==> src/rtl/bnn_pkg.sv <==
// Shared constants and types for the BNN accelerator result path.
package bnn_pkg;

    localparam int RES_W = 16;
    localparam int OUT_W = 64;

    function automatic int words(input int num_pes, input int res_w, input int out_w);
        return (num_pes * res_w) / out_w;
    endfunction

    typedef enum logic {S_IDLE, S_STREAM} stream_state_t;

endpackage

==> src/rtl/result_streamer.sv <==
// Snapshots the per-PE popcount vector on a rising done edge and drains it as
// OUT_W-bit words on a valid/ready stream, flagging frames dropped mid-drain.
module result_streamer
    import bnn_pkg::*;
#(
    parameter int NUM_PES = 64,
    parameter int RES_W   = bnn_pkg::RES_W,
    parameter int OUT_W   = bnn_pkg::OUT_W,
    parameter int WORDS   = words(NUM_PES, RES_W, OUT_W),
    parameter int IDX_W   = $clog2(WORDS)
) (
    input  logic                     clk,
    input  logic                     reset_n,
    input  logic                     done_in,
    input  logic [NUM_PES*RES_W-1:0] results_in,
    output logic                     m_valid,
    input  logic                     m_ready,
    output logic [OUT_W-1:0]         m_data,
    output logic [IDX_W-1:0]         m_idx,
    output logic                     m_last,
    output logic                     busy,
    output logic [7:0]               frame_cnt,
    output logic                     overrun,
    input  logic                     clear_overrun
);

    localparam int TOT_W = NUM_PES * RES_W;
    localparam logic [IDX_W-1:0] LAST_IDX = IDX_W'(WORDS - 1);

    if ((TOT_W % OUT_W) != 0) begin : g_width_check
        $error("result_streamer: NUM_PES*RES_W must be a multiple of OUT_W");
    end

    stream_state_t      state;
    logic               done_q;
    logic [TOT_W-1:0]   res_buf;
    logic               edge_det;
    logic               hs;
    logic               last_hs;

    // Stream contract: a word transfers on any rising edge where m_valid and
    // m_ready are both high; once m_valid is up, m_data/m_idx/m_last hold until
    // that transfer, and m_valid is a pure function of registered state.
    assign edge_det = done_in & ~done_q;
    assign m_valid  = (state == S_STREAM);
    assign busy     = (state == S_STREAM);
    assign hs       = m_valid & m_ready;
    assign m_last   = m_valid && (m_idx == LAST_IDX);
    assign last_hs  = hs & m_last;
    assign m_data   = m_valid ? res_buf[int'(m_idx)*OUT_W +: OUT_W] : '0;

    always_ff @(posedge clk) begin
        if (!reset_n) begin
            state     <= S_IDLE;
            done_q    <= 1'b0;
            m_idx     <= '0;
            frame_cnt <= 8'd0;
            overrun   <= 1'b0;
        end else begin
            done_q <= done_in;
            case (state)
                S_IDLE: begin
                    if (edge_det) begin
                        res_buf <= results_in;
                        m_idx   <= '0;
                        state   <= S_STREAM;
                    end
                end
                S_STREAM: begin
                    if (hs) begin
                        if (m_last) begin
                            frame_cnt <= frame_cnt + 8'd1;
                            m_idx     <= '0;
                            // A done edge landing on the final handshake chains straight into the next frame.
                            if (edge_det) begin
                                res_buf <= results_in;
                            end else begin
                                state <= S_IDLE;
                            end
                        end else begin
                            m_idx <= m_idx + 1'b1;
                        end
                    end
                end
                default: state <= S_IDLE;
            endcase

            if (edge_det && (state == S_STREAM) && !last_hs) begin
                overrun <= 1'b1;
            end else if (clear_overrun) begin
                overrun <= 1'b0;
            end
        end
    end

endmodule

==> config.mk <==
export PLATFORM = asap7
export DESIGN_NAME = result_streamer
export DESIGN_NICKNAME = d
export VERILOG_FILES = /design/src/rtl/bnn_pkg.sv /design/src/rtl/result_streamer.sv
export SDC_FILE = /design/constraint.sdc
export NUM_CORES = 1
export LEC_CHECK = 0
export ABC_AREA = 1
export BUFFER_PORTS_ARGS = -buffer_cell BUFx3_ASAP7_75t_R
export CAP_MARGIN = 20
export CORE_ASPECT_RATIO = 1.25
export CORE_UTILIZATION = 40
export CORNER = BC
export CTS_BUF_LIST = BUFx8_ASAP7_75t_R
export DETAILED_ROUTE_END_ITERATION = 6
export PLACE_DENSITY_LB_ADDON = 0.3
export SLEW_MARGIN = 10
export SYNTH_ARGS = -nofsm -noshare
export SYNTH_HDL_FRONTEND = slang
export SYNTH_SLANG_ARGS = --single-unit
export TNS_END_PERCENT = 50
==> constraint.sdc <==
# times in ps, capacitances in fF
create_clock -name clk -period 246 [get_ports clk]
set_input_delay 49.2 -clock clk [delete_from_list [all_inputs] [get_ports clk]]
set_output_delay 49.2 -clock clk [all_outputs]
set_load 1 [all_outputs]
==> flow_summary_export.csv, run 1 <==
group,metric,value,unit
status,run_status,"complete, but fails checks",
status,violations,"setup timing",
timing,drv_slew,0,
logic_synthesis,ys_seq_elements,1039,
floorplanning,start_util,40.3,%
global_routing,grt_max_degree,53,
clocking,clock_latency,82,ps
timing,post-route-period-util,150,%
routing,via_count,79800,
cells_and_area,nets,12000,
power,p_sw_share,31.5,%
cells_and_area,design_area,1200,sq um
power,max-vdd-ir-drop,5.77,mV
power,p_sw,6.70,mW
routing,route.m3.wl,17100,um
power,pwr-share-comb,31.9,%
clocking,cts_buffers,118,
logic_synthesis,synth_cell_types,23,
power,p_int,14.5,mW
cells_and_area,area_delta_synth_final,51.5,%
critical_path,end_kind,"primary output",
global_routing,grt_first_pass_wirelength,42100,um
global_routing,grt_pass1_vias,67000,
placement,gp_congestion,0.624,
timing,fin_crit,369,ps
job,cap_violations,0,
floorplanning,fp-row-count,183,
clocking,root_buffer,"BUFx8",
floorplanning,die_area,2160,sq um
timing,finalHoldViolations,0,
critical_path,arrival,320,ps
critical_path,critical_path_class,"reg2out",
timing,whs,5.95,ps
cells_and_area,fin_util,61.0,%
logic_synthesis,yosysSeqAreaShare,38.3,%
cells_and_area,nFillCells,8239,
logic_synthesis,synth_nets,7765,
clocking,clockBufferDepth,3,
routing,avgRoutedWirePerCell,2.93,um
logic_synthesis,synth_area,790,sq um
placement,portBuffers,1108,
power,p_clk_share,25.5,%
floorplanning,coreArea,1960,sq um
power,cellPowerDensity,17700,nW/um^2
placement,placed_area,925,sq um
floorplanning,fp.dieW,41.8,um
clocking,cts.sinks,1039,
clocking,clkTransAtPathRegs,13,ps
cells_and_area,drive_gt1_share,45.0,%
logic_synthesis,synthCells,6736,
clocking,htree_num_levels,3,
floorplanning,pin_count,1109,
clocking,cts_tree,"done",
floorplanning,die_y,51.7,um
routing,post-route-drc-count,0,
routing,wl,33800,um
logic_synthesis,synth_warnings,1,
logic_synthesis,syn_avg_cell_area,0.117,sq um
critical_path,critPathMaxFanout,18,
routing,first_pass_iters,4,
routing,drt_iter0_markers,1246,
routing,vias_per_cell,6.92,
timing,worst_pin_slew,129,ps
global_routing,gr-total-overflow,0,
timing,fmax,2710,MHz
critical_path,start_kind,"flip-flop",
timing,clock_skew,7.68,ps
routing,wl_m2,9850,um
timing,setup_ws,-123,ps
placement,place_ws,-38.5,ps
routing,wl_m4,4350,um
logic_synthesis,synth_top_area_share,38.3,%
timing,relSlewSlack,59.7,%
logic_synthesis,yosysTopAreaCell,"DFFHQNx1",
routing,ant_nets,0,
critical_path,cp.required,197,ps
cells_and_area,n_antenna_cell,0,
power,p_leak,758,nW
placement,hpwl,23000,um
timing,setup_viol,1090,
power,power_frac_seq,42.6,%
timing,rsz0062_at_grt,"yes",
worst_hold_path,min_path_type,"in2reg",
logic_synthesis,synth_area_leaders,"DFFHQNx1 (38%), OAI21x1 (18%), NAND2x1 (11%)",
global_routing,track_usage,16.4,%
[routing by layer]
metal	part of all wire [%]	GRT usage, %	up-vias
M7	0.16	0.0536	-
M1	-	-	29400
M3	51	35.6	6816
M2	29	32.5	42200
M4	13	5.74	1400
M6	0.021	0	22
M5	7.3	5.67	26
[power groups by stage]
stage	logic [mW]	clock network, mW	registers, mW
CTS	6.14	5.36	9.03
finish	6.77	5.41	9.06
global route	6.99	5.58	9.10
global placement	5.30	0	9.20
floorplan	4.12	0	9.12
detailed placement	5.35	0	9.21
[metrics by stage]
| step | cells | TNS [ps] | power, mW |
|---|---|---|---|
| floorplan | 6736 | 0 | 13.2 |
| global placement | 8310 | -22098 | 14.5 |
| detailed placement | 8310 | -23649 | 14.6 |
| CTS | 10300 | -31492 | 20.5 |
| global route | 11500 | -51602 | 21.7 |
| finish | 11500 | -42731 | 21.2 |
[final timing paths]
kind,depth (start not counted),startpoint,to,slack [ps]
worst max-delay path,8,m_idx[0],m_data[15],-123
worst min-delay path,5,results_in[236],res_buf[236],6
worst max register to register,12,m_idx[0],res_buf[323],-66
worst min register to register,2,res_buf[528],res_buf[528],42
[area by class of cell]
type / instances / area (sq um) / area share [%]
well taps: 458 / 13.4 / 1.12
inverters: 1572 / 69.0 / 5.76
flip-flops and latches: 1039 / 303 / 25.3
repair buffers: 4581 / 394 / 32.9
multi-input cells: 3661 / 387 / 32.3
clock inverters: 67 / 3.94 / 0.329
clock buffers: 153 / 26.8 / 2.24
[placed cells by master (no fill, tap or decap), types with 144 or more instances in the layout]
cell type	n
BUFx2	2865
INVx1	1606
BUFx3	1341
OAI21x1	1249
DFFHQNx1	1036
NAND2x1	942
AO21x1	608
AOI21x1	275
BUFx6f	240
BUFx8	154
AOI211x1	144
[synth_stat cells]
| library cell | count |
|---|---|
| OA21x2 | 70 |
| NAND3x2 | 1 |
| DFFHQNx1 | 1039 |
| AO21x1 | 612 |
| AO32x1 | 1 |
| NOR2x2 | 1 |
| NOR3x1 | 4 |
| AOI221x1 | 1 |
| OAI22x1 | 48 |
| BUFx5 | 1 |
| OA211x2 | 1 |
| NAND2x1 | 974 |
| NOR2x1 | 145 |
| AND3x1 | 3 |
| OAI21x1 | 1249 |
| INVx1 | 1572 |
| NAND3x1 | 33 |
| AND2x2 | 98 |
| BUFx3 | 17 |
| BUFx2 | 446 |
| NAND2x2 | 1 |
| AOI211x1 | 144 |
| AOI21x1 | 275 |
[repair_timing]
item,4_1_cts,5_1_grt
setup buffers,63,32
endpoints found under the hold margin,1030,454
resized for setup,227,67
hold buffers,1725,1139
pin swaps,121,68
cloned,30,17
endpoints found under the setup margin,1084,1096
[critical path, stage by stage, from the launching register on]
cell      delay (ps)
DFFHQNx3          53
BUFx4f            18
BUFx12f           14
BUFx3             31
AND2x2            22
AOI211x1          15
OAI21x1           24
OAI22x1           22
BUFx3             18
[state kept, by name, indices dropped and copies added (netlist names)]
name and count:
busy 1, m_idx 4, done_q 1, res_buf 1024, frame_cnt 8, overrun 1
[kinds of logic after synthesis]
group / after synthesis / synth area share [%]
simple gates: 1260 / 14.3
compound gates: 2401 / 34.3
flops: 1039 / 38.3
buf+inv: 2036 / 13.0
Note: power is estimated with default switching activity, not from simulation.
==> run 2, diff against run 1 <==
- clock period: 246 -> 460 ps (I/O delays scaled with it)
==> run 2 against run 1 <==
Global-route usage is 1.2 points lower. Die area is the same. Core utilization shrank 14 points. Combinational power decreased by 58%. Largest power group unchanged. Register-to-register slack better by 98 ps. Cell count fell by 28%. Sequential power shrank 47%. Via count is 24% lower. The flow finishes with violations (slew limit, setup timing). Critical path depth unchanged.
==> flow_summary_export.csv, run 2 (same netlist as run 1, synthesis figures left out) <==
group,metric,value,unit
clocking,cts.sinks,1039,
clocking,cts_tree,"done",
cells_and_area,top_regs,"res_buf (1024), frame_cnt (8), m_idx (4)",
job,cap_violations,0,
cells_and_area,final_common_cell,"INVx1",
critical_path,cp.required,368,ps
placement,portBuffers,1108,
timing,worst_pin_slew,406,ps
cells_and_area,area_delta_synth_final,17.2,%
routing,post-route-drc-count,0,
floorplanning,pin_count,1109,
floorplanning,die_area,2160,sq um
cells_and_area,mostFrequentLayoutCells,"INVx1 (1604), OAI21x1 (1249), BUFx3 (1232), DFFHQNx1 (1036), NAND2x1 (966)",
cells_and_area,n_antenna_cell,0,
timing,fin_crit,526,ps
worst_hold_path,min_path_type,"in2reg",
global_routing,track_usage,15.2,%
global_routing,gr-total-overflow,0,
routing,wl,28300,um
power,cellPowerDensity,11400,nW/um^2
clocking,clock_latency,81,ps
cells_and_area,design_area,926,sq um
routing,ant_nets,0,
timing,finalHoldViolations,0,
clocking,clkTransAtPathRegs,13,ps
floorplanning,fp.dieW,41.8,um
critical_path,critical_path_class,"reg2out",
placement,gp_congestion,0.627,
cells_and_area,drive_gt1_share,21.8,%
routing,avgRoutedWirePerCell,3.41,um
floorplanning,coreArea,1960,sq um
clocking,htree_num_levels,3,
clocking,hold_buffers,0,
global_routing,grt_first_pass_wirelength,38300,um
floorplanning,start_util,40.3,%
timing,setup_viol,24,
clocking,cts_buffers,119,
clocking,clockBufferDepth,3,
status,violations,"slew limit, setup timing",
timing,rsz0062_at_grt,"yes",
floorplanning,die_y,51.7,um
timing,whs,19.5,ps
global_routing,use_m4,6.16,%
timing,setup_ws,-65.9,ps
cells_and_area,nets,8753,
routing,via_count,61000,
status,run_status,"complete, but fails checks",
critical_path,arrival,434,ps
timing,clock_skew,6.68,ps
global_routing,grt_max_degree,96,
timing,fmax,1900,MHz
global_routing,busiest_layer,"M3",
critical_path,critPathMaxFanout,90,
power,max-vdd-ir-drop,3.53,mV
critical_path,start_kind,"flip-flop",
routing,vias_per_cell,7.36,
global_routing,grt_pass1_vias,55300,
timing,post-route-period-util,114,%
placement,hpwl,22700,um
cells_and_area,nFillCells,10300,
clocking,root_buffer,"BUFx8",
timing,relSlewSlack,-26.9,%
power,p_leak,539,nW
global_routing,gr-usage-m3,31.8,%
global_routing,grt.m2_usage,31.3,%
placement,placed_area,889,sq um
cells_and_area,largest_reg_flops,1024,
routing,first_pass_iters,5,
cells_and_area,regMostFlops,"res_buf",
critical_path,end_kind,"primary output",
floorplanning,fp-row-count,183,
routing,drt_iter0_markers,1121,
timing,drv_slew,27,
-- run 2: area by class of cell --
class | count | area (sq um) | share of cell area [%]
well taps | 458 | 13.4 | 1.44
clock buffers | 159 | 27.8 | 3.00
repair inverters | 1 | 0.0875 | 0.00945
multi-input cells | 3661 | 385 | 41.6
clock inverters | 60 | 3.46 | 0.373
repair buffers | 1330 | 124 | 13.3
inverters | 1572 | 69.2 | 7.48
flip-flops and latches | 1039 | 303 | 32.7
-- run 2: timing repair --
| action | 4_1_cts | 5_1_grt |
|---|---|---|
| gates resized for setup | 18 | 53 |
| setup endpoints to repair | 64 | 62 |
| endpoints found under the hold margin | 0 | 0 |
| cloned | 0 | 5 |
| pin swaps | 4 | 16 |
| setup buffers | 9 | 17 |
-- run 2: critical path, stage by stage, from the launching register on --
cell,delay (ps)
DFFHQNx3,50
BUFx6f,20
BUFx12f,21
NAND2x2,50
AO21x1,26
NAND3x1,10
NAND2x1,13
NAND2x1,15
BUFx3,18
-- run 2: where the power goes --
group	total, mW	internal, mW	leakage (nW)	switching, mW
Sequential	4.82	4.48	162	0.334
Combinational	2.87	1.23	351	1.64
Clock	2.91	1.59	25.9	1.32
Total	10.6	7.31	539	3.29
-- run 2: path summary, 6_finish.rpt --
path | slack (ps) | startpoint | to | depth (start not counted)
max | -66 | m_idx[0] | m_data[34] | 8
min | 20 | results_in[780] | res_buf[780] | 3
max reg2reg | 32 | m_idx[0] | res_buf[428] | 12
min reg2reg | 43 | res_buf[537] | res_buf[537] | 2
-- run 2: per-layer routing --
layer / vias to the layer above / routed length (um)
M4: 905 / 3470
M3: 4114 / 13800
M1: 22900 / -
M2: 33100 / 9420
M5: 10 / 1550
M7: - / 0
M6: 4 / 11
-- run 2: per-stage QoR --
stage	std cells	util [%]	worst slack (ps)	power (mW)	TNS, ps
global route	8280	47.2	-96.5	10.9	-1723
CTS	8258	47.0	-0.830	10.6	-0.830
detailed placement	8030	45.3	59.4	7.74	0
finish	8280	47.2	-65.9	10.6	-965
global placement	8030	45.3	64.5	7.72	0
floorplan	6736	-	162	7.08	0
